==> src/rtl/fib_s2mm_gen.sv <==
`default_nettype none
// ============================================================================
//  Module      : fib_s2mm_gen
//  Description : S2MM traffic generator for the AXI DataMover write path.
//                Issues NUM_SEG write commands, each followed by a burst of
//                BEATS_PER_SEG beats carrying a Fibonacci or counter pattern
//                computed on the fly.
//  Revision    : 1.0 - initial release
// ============================================================================
module fib_s2mm_gen #(
    parameter int                DATA_W        = 256,
    parameter int                ADDR_W        = 64,
    parameter int                NUM_SEG       = 2,
    parameter int                BEATS_PER_SEG = 8,
    parameter logic [ADDR_W-1:0] BASE_ADDR     = 64'h0A00_0000,
    parameter logic [ADDR_W-1:0] SEG_STRIDE    = 64'h0010_0000,
    parameter int                CMD_GAP       = 10
) (
    input  logic                  clk,
    input  logic                  rst,
    input  logic                  ap_start,
    input  logic                  pattern_sel,
    output logic                  ap_idle,
    output logic                  ap_done,
    output logic                  s_axis_s2mm_cmd_tvalid,
    input  logic                  s_axis_s2mm_cmd_tready,
    output logic [ADDR_W+39:0]    s_axis_s2mm_cmd_tdata,
    output logic                  s_axis_s2mm_tvalid,
    input  logic                  s_axis_s2mm_tready,
    output logic [DATA_W-1:0]     s_axis_s2mm_tdata,
    output logic [DATA_W/8-1:0]   s_axis_s2mm_tkeep,
    output logic                  s_axis_s2mm_tlast
);

    localparam int c_keep_w = DATA_W / 8;
    localparam int c_beat_w = (BEATS_PER_SEG > 1) ? $clog2(BEATS_PER_SEG) : 1;
    localparam int c_gap_w  = (CMD_GAP > 1) ? $clog2(CMD_GAP) : 1;

    localparam logic [c_beat_w-1:0] c_last_beat = c_beat_w'(BEATS_PER_SEG - 1);
    localparam logic [c_gap_w-1:0]  c_last_gap  = c_gap_w'((CMD_GAP > 0) ? CMD_GAP - 1 : 0);
    localparam logic [3:0]          c_last_seg  = 4'(NUM_SEG - 1);
    localparam logic [22:0]         c_btt       = 23'(BEATS_PER_SEG * DATA_W / 8);

    localparam logic [2:0] c_st_idle = 3'd0;
    localparam logic [2:0] c_st_cmd  = 3'd1;
    localparam logic [2:0] c_st_gap  = 3'd2;
    localparam logic [2:0] c_st_data = 3'd3;
    localparam logic [2:0] c_st_done = 3'd4;

    // Command word: reserved nibble, tag, address, type/DSA byte, EOF, BTT.
    function automatic logic [ADDR_W+39:0] f_cmd_word(input logic [3:0]        seg,
                                                      input logic [ADDR_W-1:0] addr);
        return {4'h0, seg, addr, 8'h40, 1'b1, c_btt};
    endfunction

    logic [2:0]            r_state,        w_state_nxt;
    logic [3:0]            r_seg,          w_seg_nxt;
    logic [c_beat_w-1:0]   r_beat,         w_beat_nxt;
    logic [c_gap_w-1:0]    r_gap,          w_gap_nxt;
    logic [ADDR_W-1:0]     r_addr,         w_addr_nxt;
    logic [DATA_W-1:0]     r_a,            w_a_nxt;
    logic [DATA_W-1:0]     r_b,            w_b_nxt;
    logic                  r_mode,         w_mode_nxt;
    logic                  r_cmd_tvalid,   w_cmd_tvalid_nxt;
    logic [ADDR_W+39:0]    r_cmd_tdata,    w_cmd_tdata_nxt;
    logic                  r_tvalid,       w_tvalid_nxt;
    logic [DATA_W-1:0]     r_tdata,        w_tdata_nxt;
    logic [c_keep_w-1:0]   r_tkeep,        w_tkeep_nxt;
    logic                  r_tlast,        w_tlast_nxt;
    logic                  r_ap_idle,      w_ap_idle_nxt;
    logic                  r_ap_done,      w_ap_done_nxt;

    logic                  w_cmd_hs;
    logic                  w_data_hs;
    logic [DATA_W-1:0]     w_a_step;
    logic [DATA_W-1:0]     w_b_step;
    logic [c_beat_w-1:0]   w_beat_inc;
    logic [3:0]            w_seg_inc;
    logic [ADDR_W-1:0]     w_addr_inc;

    assign w_cmd_hs   = r_cmd_tvalid & s_axis_s2mm_cmd_tready;
    assign w_data_hs  = r_tvalid & s_axis_s2mm_tready;
    // Pattern step: counter adds one, Fibonacci shifts the (A,B) pair forward.
    assign w_a_step   = r_mode ? (r_a + DATA_W'(1)) : r_b;
    assign w_b_step   = r_a + r_b;
    assign w_beat_inc = r_beat + c_beat_w'(1);
    assign w_seg_inc  = r_seg + 4'd1;
    assign w_addr_inc = r_addr + SEG_STRIDE;

    // Next-state and next-output decode; every register holds by default.
    always_comb begin
        w_state_nxt      = r_state;
        w_seg_nxt        = r_seg;
        w_beat_nxt       = r_beat;
        w_gap_nxt        = r_gap;
        w_addr_nxt       = r_addr;
        w_a_nxt          = r_a;
        w_b_nxt          = r_b;
        w_mode_nxt       = r_mode;
        w_cmd_tvalid_nxt = r_cmd_tvalid;
        w_cmd_tdata_nxt  = r_cmd_tdata;
        w_tvalid_nxt     = r_tvalid;
        w_tdata_nxt      = r_tdata;
        w_tkeep_nxt      = r_tkeep;
        w_tlast_nxt      = r_tlast;
        w_ap_idle_nxt    = r_ap_idle;
        w_ap_done_nxt    = r_ap_done;

        case (r_state)
            c_st_idle: begin
                if (ap_start) begin
                    w_mode_nxt       = pattern_sel;
                    w_seg_nxt        = 4'd0;
                    w_beat_nxt       = '0;
                    w_addr_nxt       = BASE_ADDR;
                    w_a_nxt          = '0;
                    w_b_nxt          = DATA_W'(1);
                    w_state_nxt      = c_st_cmd;
                    w_cmd_tvalid_nxt = 1'b1;
                    w_cmd_tdata_nxt  = f_cmd_word(4'd0, BASE_ADDR);
                    w_ap_idle_nxt    = 1'b0;
                end
            end

            c_st_cmd: begin
                if (w_cmd_hs) begin
                    w_cmd_tvalid_nxt = 1'b0;
                    w_cmd_tdata_nxt  = '0;
                    w_gap_nxt        = '0;
                    if (CMD_GAP == 0) begin
                        // No gap: the first beat is presented right after the handshake.
                        w_state_nxt  = c_st_data;
                        w_tvalid_nxt = 1'b1;
                        w_tdata_nxt  = r_a;
                        w_tkeep_nxt  = '1;
                        w_tlast_nxt  = (r_beat == c_last_beat);
                    end else begin
                        w_state_nxt  = c_st_gap;
                    end
                end
            end

            c_st_gap: begin
                if (r_gap == c_last_gap) begin
                    w_state_nxt  = c_st_data;
                    w_tvalid_nxt = 1'b1;
                    w_tdata_nxt  = r_a;
                    w_tkeep_nxt  = '1;
                    w_tlast_nxt  = (r_beat == c_last_beat);
                end else begin
                    w_gap_nxt    = r_gap + c_gap_w'(1);
                end
            end

            c_st_data: begin
                if (w_data_hs) begin
                    w_a_nxt = w_a_step;
                    w_b_nxt = w_b_step;
                    if (r_tlast) begin
                        w_beat_nxt   = '0;
                        w_tvalid_nxt = 1'b0;
                        w_tlast_nxt  = 1'b0;
                        if (r_seg == c_last_seg) begin
                            w_state_nxt   = c_st_done;
                            w_ap_done_nxt = 1'b1;
                        end else begin
                            w_seg_nxt        = w_seg_inc;
                            w_addr_nxt       = w_addr_inc;
                            w_state_nxt      = c_st_cmd;
                            w_cmd_tvalid_nxt = 1'b1;
                            w_cmd_tdata_nxt  = f_cmd_word(w_seg_inc, w_addr_inc);
                        end
                    end else begin
                        w_beat_nxt  = w_beat_inc;
                        w_tdata_nxt = w_a_step;
                        w_tlast_nxt = (w_beat_inc == c_last_beat);
                    end
                end
            end

            c_st_done: begin
                // Held here until ap_start drops, so a level start cannot re-trigger.
                if (!ap_start) begin
                    w_state_nxt   = c_st_idle;
                    w_ap_done_nxt = 1'b0;
                    w_ap_idle_nxt = 1'b1;
                end
            end

            default: begin
                w_state_nxt      = c_st_idle;
                w_cmd_tvalid_nxt = 1'b0;
                w_tvalid_nxt     = 1'b0;
                w_ap_done_nxt    = 1'b0;
                w_ap_idle_nxt    = 1'b1;
            end
        endcase
    end

    // State and output registers with synchronous reset.
    always_ff @(posedge clk) begin
        if (rst) begin
            r_state      <= c_st_idle;
            r_seg        <= '0;
            r_beat       <= '0;
            r_gap        <= '0;
            r_addr       <= '0;
            r_a          <= '0;
            r_b          <= '0;
            r_mode       <= 1'b0;
            r_cmd_tvalid <= 1'b0;
            r_cmd_tdata  <= '0;
            r_tvalid     <= 1'b0;
            r_tdata      <= '0;
            r_tkeep      <= '0;
            r_tlast      <= 1'b0;
            r_ap_idle    <= 1'b1;
            r_ap_done    <= 1'b0;
        end else begin
            r_state      <= w_state_nxt;
            r_seg        <= w_seg_nxt;
            r_beat       <= w_beat_nxt;
            r_gap        <= w_gap_nxt;
            r_addr       <= w_addr_nxt;
            r_a          <= w_a_nxt;
            r_b          <= w_b_nxt;
            r_mode       <= w_mode_nxt;
            r_cmd_tvalid <= w_cmd_tvalid_nxt;
            r_cmd_tdata  <= w_cmd_tdata_nxt;
            r_tvalid     <= w_tvalid_nxt;
            r_tdata      <= w_tdata_nxt;
            r_tkeep      <= w_tkeep_nxt;
            r_tlast      <= w_tlast_nxt;
            r_ap_idle    <= w_ap_idle_nxt;
            r_ap_done    <= w_ap_done_nxt;
        end
    end

    assign ap_idle                = r_ap_idle;
    assign ap_done                = r_ap_done;
    assign s_axis_s2mm_cmd_tvalid = r_cmd_tvalid;
    assign s_axis_s2mm_cmd_tdata  = r_cmd_tdata;
    assign s_axis_s2mm_tvalid     = r_tvalid;
    assign s_axis_s2mm_tdata      = r_tdata;
    assign s_axis_s2mm_tkeep      = r_tkeep;
    assign s_axis_s2mm_tlast      = r_tlast;

endmodule
`default_nettype wire

==> config.mk <==
export PLATFORM = ihp-sg13g2
export DESIGN_NAME = fib_s2mm_gen
export DESIGN_NICKNAME = d
export VERILOG_FILES = /design/src/rtl/fib_s2mm_gen.sv
export SDC_FILE = /design/constraint.sdc
export NUM_CORES = 2
export LEC_CHECK = 0
export ABC_CLOCK_PERIOD_IN_PS = 3250
export BUFFER_PORTS_ARGS = -buffer_cell sg13g2_buf_1
export CAP_MARGIN = 20
export CORE_MARGIN = 24
export CORE_UTILIZATION = 57
export DETAILED_ROUTE_END_ITERATION = 10
export HOLD_SLACK_MARGIN = 0.12
export PLACE_DENSITY = 0.82
export SLEW_MARGIN = 20
export SYNTH_ARGS = -nofsm -noshare
export SYNTH_HDL_FRONTEND = slang
export SYNTH_SLANG_ARGS = --single-unit
==> constraint.sdc <==
create_clock -name clk -period 3.25 [get_ports clk]
set_clock_uncertainty 0.05 [all_clocks]
set_input_delay 0.1625 -clock clk [delete_from_list [all_inputs] [get_ports clk]]
set_output_delay 0.1625 -clock clk [all_outputs]
set_load 0.01 [all_outputs]
# After elaboration in Yosys (flattened, before gate mapping)

Cells that the tools add are included.

Muxes and demuxes: 64
Bitwise operators: 6
Add/subtract/negate cells: 6
Eq/ne operators: 18
Reduce and logical (&&, ||, !) cells: 22

Operators with widths:

| cell                    | count |
|---|---|
| $mux 256                | 8 |
| $pmux 256 s2            | 3 |
| $mux 104                | 5 |
| $pmux 104 s3            | 1 |
| $add 256x1->256 const B | 1 |
| $add 256x256->256       | 1 |
| $mux 64                 | 4 |
| $pmux 64 s2             | 1 |
| $add 64x21->64 const B  | 1 |
| $mux 3                  | 10 |
| $mux 4                  | 6 |
| $ne 2x2->1 const B      | 10 |
| $reduce_and 6->1        | 3 |
| $mux 1                  | 17 |
| $pmux 4 s2              | 2 |
| $pmux 3 s5              | 1 |
| $reduce_and 3->1        | 4 |
| $reduce_and 5->1        | 2 |
| $eq 3x3->1 const B      | 3 |
| $pmux 1 s3              | 3 |
| $reduce_or 3->1         | 3 |
| $add 4x1->4 const B     | 2 |
| $reduce_and 4->1        | 2 |
| $eq 3x2->1 const B      | 2 |
| other kinds (14)        | 21 |

Input bits: 6
Register bits: 957
Output and inout port bits: 397
Word-level logic and storage cells: 132

# Depth between registers and ports, before layout

Word-level depth: 5
Gate-level depth with buffers: 31
Gate-level depth less buffers: 18

# Least setup slack after synthesis

Ideal clock, no wire load.

Kind: register to register
From: reg r_a[3]
To: reg r_a[250]
Clock period less this slack: 3,325 ps
Library setup time: 126 ps
Arrival time: 3,149 ps
Path buffers: 13
Data required time: 3,074 ps
Path slack: -75 ps
Stages on the path, launching flop included: 32
Cells stage by stage: dfrbpq_1 -> buf_8 -> and4_1 -> buf_8 -> and4_1 -> buf_8 -> nand4_1 -> buf_4 -> nor4_2 -> buf_8 -> nand3_1 -> inv_2 -> and4_1 -> buf_2 -> and2_1 -> buf_8 -> and3_2 -> buf_8 -> and3_1 -> buf_2 -> and2_1 -> buf_8 -> and4_1 -> buf_4 -> nor2b_2 -> buf_8 -> and2_1 -> buf_2 -> xnor2_1 -> nand2_1 -> o21ai_1 -> o21ai_1

Word-level cells in the longest chain between the ends: 4

Ends and longest elaborated chain:

| element                | line | text |
|---|---|---|
| from (decl)            | 61   | `logic [DATA_W-1:0] r_a, w_a_nxt;` |
| from (signal assigned) | 225  | `r_a <= w_a_nxt;` |
| $add 256x1->256        | 84   | `assign w_a_step = r_mode ? (r_a + DATA_W'(1)) : r_b;` |
| $mux 256               | 84   |  |
| $mux 256               | 156  | `if (w_data_hs) begin` |
| $pmux 256 s2           | 109  | `case (r_state)` |

No other way between the ends. The select of a mux whose other input is x is not followed.
A chain may end at the register's enable or synchronous reset.

# Final worst setup path

From: reg r_b[16]
To: reg r_b[248]

Word-level cells in the longest chain between the ends: 3

Ends and longest elaborated chain:

| element                | line | text |
|---|---|---|
| from (decl)            | 62   | `logic [DATA_W-1:0] r_b, w_b_nxt;` |
| from (signal assigned) | 226  | `r_b <= w_b_nxt;` |
| $add 256x256->256      | 85   | `assign w_b_step = r_a + r_b;` |
| $mux 256               | 156  |  |
| $pmux 256 s2           | 109  |  |

No other way between the ends. The select of a mux whose other input is x is not followed.

==> metrics <==
final hold vios 0; CTS H-tree depth 4; final setup TNS -1.21 ns; Metal2 Use GR 36.6%; multiplexer area fraction after synthesis 0.175%; worst ir drop on vdd 18800 uV; total wire length 367 mm; placed standard-cell area 0.145 sq mm; Critical Path, Cell by Cell xor2_1 -> buf_1 -> nand4_1 -> nor4_2 -> nand4_1 -> buf_1 -> a21o_1 -> a21o_2 -> a221oi_1 -> buf_2 -> nand3b_1 -> a21o_1 -> a21o_2 -> a21o_1 -> a21o_1 -> a21oi_2 -> buf_1 -> nor3_2 -> nor3_2 -> xor2_1 -> mux2_1 -> a21o_1; synth warn 1; Initial Utilization 57.8%; Avg Inst Size Synth 12.5 sq um; via/cell ratio 6.55; Hold Crit Depth 2; CP max FO 3; Clock Path Buffers 3; Net Sw Frac 17.5%; Metal3 usage 24.7%; Clock power frac 36.3%; CTS tree built; Post-synth top flop dfrbpq_1; XOR/XNOR share of the synthesized area 8.89%; Row Count 127; Vias 83400; core area 0.233 sq mm; Well Taps 0; Setup Viol. Count Final 18; most frequent CP cell a21o_1; CP max stage delay 0.21 ns; Worst EP arrival 3.62 ns; Die X 534 um; max_cap viols 0; CP Launch Type register; Routed Antenna Nets 0; Ports 403; failing checks fanout limit, setup timing; PD cells 163 mW/mm^2; root buffer cell buf_16; first-pass GRT wire length 540 mm; Synth cell types 39; Tot GR Track Use 15.6%; Mapped Cells 10700; Lkg Pwr 5630 nW; worst skew pair latency 0.38 ns; finished layout cell area 0.155 sq mm; register area share after synthesis 32.1%; Die Y-Extent 534 um; combinational family with the most area after synthesis simple AND/OR/NAND/NOR gates; top post-synthesis cells by area dfrbpq_1 (32%), o21ai_1 (8.5%), a21oi_1 (7.6%); # port buffers 349; final period utilization 105%; Slew Limit Fails 0; post-synthesis compound-gate area fraction 22.2%; Worst Hold Class reg2reg; vias in the first global route 76800; global route overflow 0; final HPWL from detailed placement 295 mm; P_int 0.0209 W; top cell type's share of synthesized area 32.1%; crit path capture type register; max-fanout violation count 1; area leader, netlist dfrbpq_1; clk sink count 882; simple-gate share of the synthesized area 25.3%; NetSw 0.00442 W; worst setup path category reg2reg; final core utilization 66.5%; part of the power in registers 58.5%; Routability Congestion 0.594; # DRC 0; busiest grt layer Metal2; # diodes 0; flop2flop setup slack -0.16 ns; Max Clock Freq 293 MHz; Combinational Power Share 5.2%; #FFs+latches synth 882; Setup WS pre-CTS -0.316 ns; CTS Buf Count 128; grt Metal4 use 2.43%; Layout area overhead 15.1%; Initial DRC Count 7404; clock-pin slew on the worst setup and hold paths 0.02 ns; register area 0.0433 sq mm; worst slew pin tran 0.792 ns; CP max-delay cell a221oi_1; pin count of the biggest net entering global routing 17; WL/cell 28.9 um; RSZ-0062 raised after global routing yes; initial antenna violation count 1; share of cells above drive strength 1 6.65%; run status complete, but fails checks; DR pass1 iterations 5; Final WS setup -0.158 ns; Register-to-Register Path Depth 22; mapped cell area 0.135 sq mm; die area 0.285 sq mm; Final Critical Period 3.41 ns; Final nets 12700; Worst slew margin 68.4%; Worst Path Required 3.46 ns; fillers 12000; Multi-input gate area 0.0776 sq mm
-- Yosys cell counts (44+ instances only) --
cell      number
nand2b_1      68
nor4_1       106
a221oi_1     147
and4_1        64
nand4_1      137
xnor2_1      477
nand3_1      234
nand2_1     1084
buf_2        291
nand3b_1      44
buf_4        107
a21oi_1     1128
nor2_1      1369
and3_1        69
or2_1        164
a21o_1       180
inv_1        267
buf_1       1197
dfrbpq_1     882
nor3_1       269
a22oi_1      341
o21ai_1     1265
nor2b_1       97
xor2_1       348
and2_1       244
-- logic make-up after synthesis --
logic type | after synthesis
other | 2
AOI/OAI and AO/OA | 3063
muxes | 13
buffers and inverters | 1906
DFF | 882
xor gates and xnor gates | 825
and+or+nand+nor | 4053
-- worst max-delay path, delay by kind of cell (launching register included) --
family / cells / cell delay [ns]
multiplexers: 1 / 0.18
AND/OR/NAND/NOR: 6 / 0.73
flip-flops: 1 / 0.19
XOR/XNOR: 2 / 0.27
buffers and inverters: 4 / 0.46
AO/OA/AOI/OAI: 9 / 1.39
-- sequential cells by signal, summed over array words and instances, names as in the netlist --
register / flops
s_axis_s2mm_tvalid: 1
r_seg: 4
r_gap: 4
r_a: 256
r_mode: 1
s_axis_s2mm_cmd_tdata: 49
r_state: 3
r_addr: 44
r_beat: 3
ap_idle: 1
s_axis_s2mm_tkeep: 1
r_b: 256
ap_done: 1
s_axis_s2mm_tlast: 1
s_axis_s2mm_tdata: 256
s_axis_s2mm_cmd_tvalid: 1
-- layout make-up --
| cell class | instances | area share (%) |
|---|---|---|
| multi-input combinational | 7954 | 50.0 |
| tie | 935 | 4.38 |
| timing repair buffer | 2551 | 12.9 |
| clock buffer | 130 | 3.80 |
| sequential | 882 | 28.0 |
| inverter | 270 | 0.959 |
-- through the flow --
| step | total power, W | hold slack, ns | instances |
|---|---|---|---|
| after CTS | 0.0252 | 0.233 | 12500 |
| final | 0.0253 | 0.233 | 12700 |
| after floorplan | 0.0157 | 0.218 | 11700 |
| after global placement | 0.0161 | 0.224 | 12300 |
| after global routing | 0.0258 | 0.244 | 12700 |
| after detailed placement | 0.0161 | 0.226 | 12300 |
-- final timing paths --
path                                  to    start
worst max-delay path            r_b[248]  r_b[16]
worst min-delay path             ap_done  ap_done
worst max register to register  r_b[248]  r_b[16]
worst min register to register   ap_done  ap_done
-- metal layers --
layer	wire, um	vias to the layer above
Metal3	159000	5546
Metal5	1440	-
Metal1	-	39600
Metal4	42700	158
Metal2	163000	38100
-- cell usage in the layout, fill, tap and decap left out, types with 37 or more instances in the layout --
cell type	Yosys	routed
and3_1	69	68
buf_16	0	131
nand3_1	234	234
buf_1	1197	2194
a21oi_2	2	84
xor2_1	348	348
nand2b_1	68	68
nor3_1	269	238
dfrbpq_1	882	812
nand3b_1	44	44
xnor2_1	477	477
nor2_1	1369	1322
or2_1	164	164
nor4_2	15	56
inv_1	267	267
tiehi	1	882
buf_2	291	281
nor4_1	106	65
o21ai_1	1265	1265
a221oi_1	147	147
or3_1	37	37
a22oi_1	341	341
nand4_1	137	137
dfrbpq_2	0	70
tielo	1	53
nand2_1	1084	1063
nor2b_1	97	92
and2_1	244	231
and4_1	64	59
nor3_2	7	38
a21o_1	180	177
nor2_2	13	60
a21oi_1	1128	1046
-- power by group through the flow --
| stage | combinational, W | sequential, W | clock (W) |
|---|---|---|---|
| 2_1_floorplan | 0.000827 | 0.0149 | 0 |
| 3_3_place_gp | 0.00119 | 0.0149 | 0 |
| 3_5_place_dp | 0.00122 | 0.0149 | 0 |
| 4_1_cts | 0.00124 | 0.0148 | 0.00918 |
| 5_1_grt | 0.00144 | 0.0148 | 0.00959 |
| 6_report | 0.00131 | 0.0148 | 0.00919 |
-- timing repair --
action,4_1_cts,5_1_grt
endpoints found under the setup margin,133,322
setup buffers,97,203
hold endpoints to repair,15,0
gates resized for setup,101,369
hold buffers,7,0
pin swaps,96,264
(Power assumes the default switching activity.)
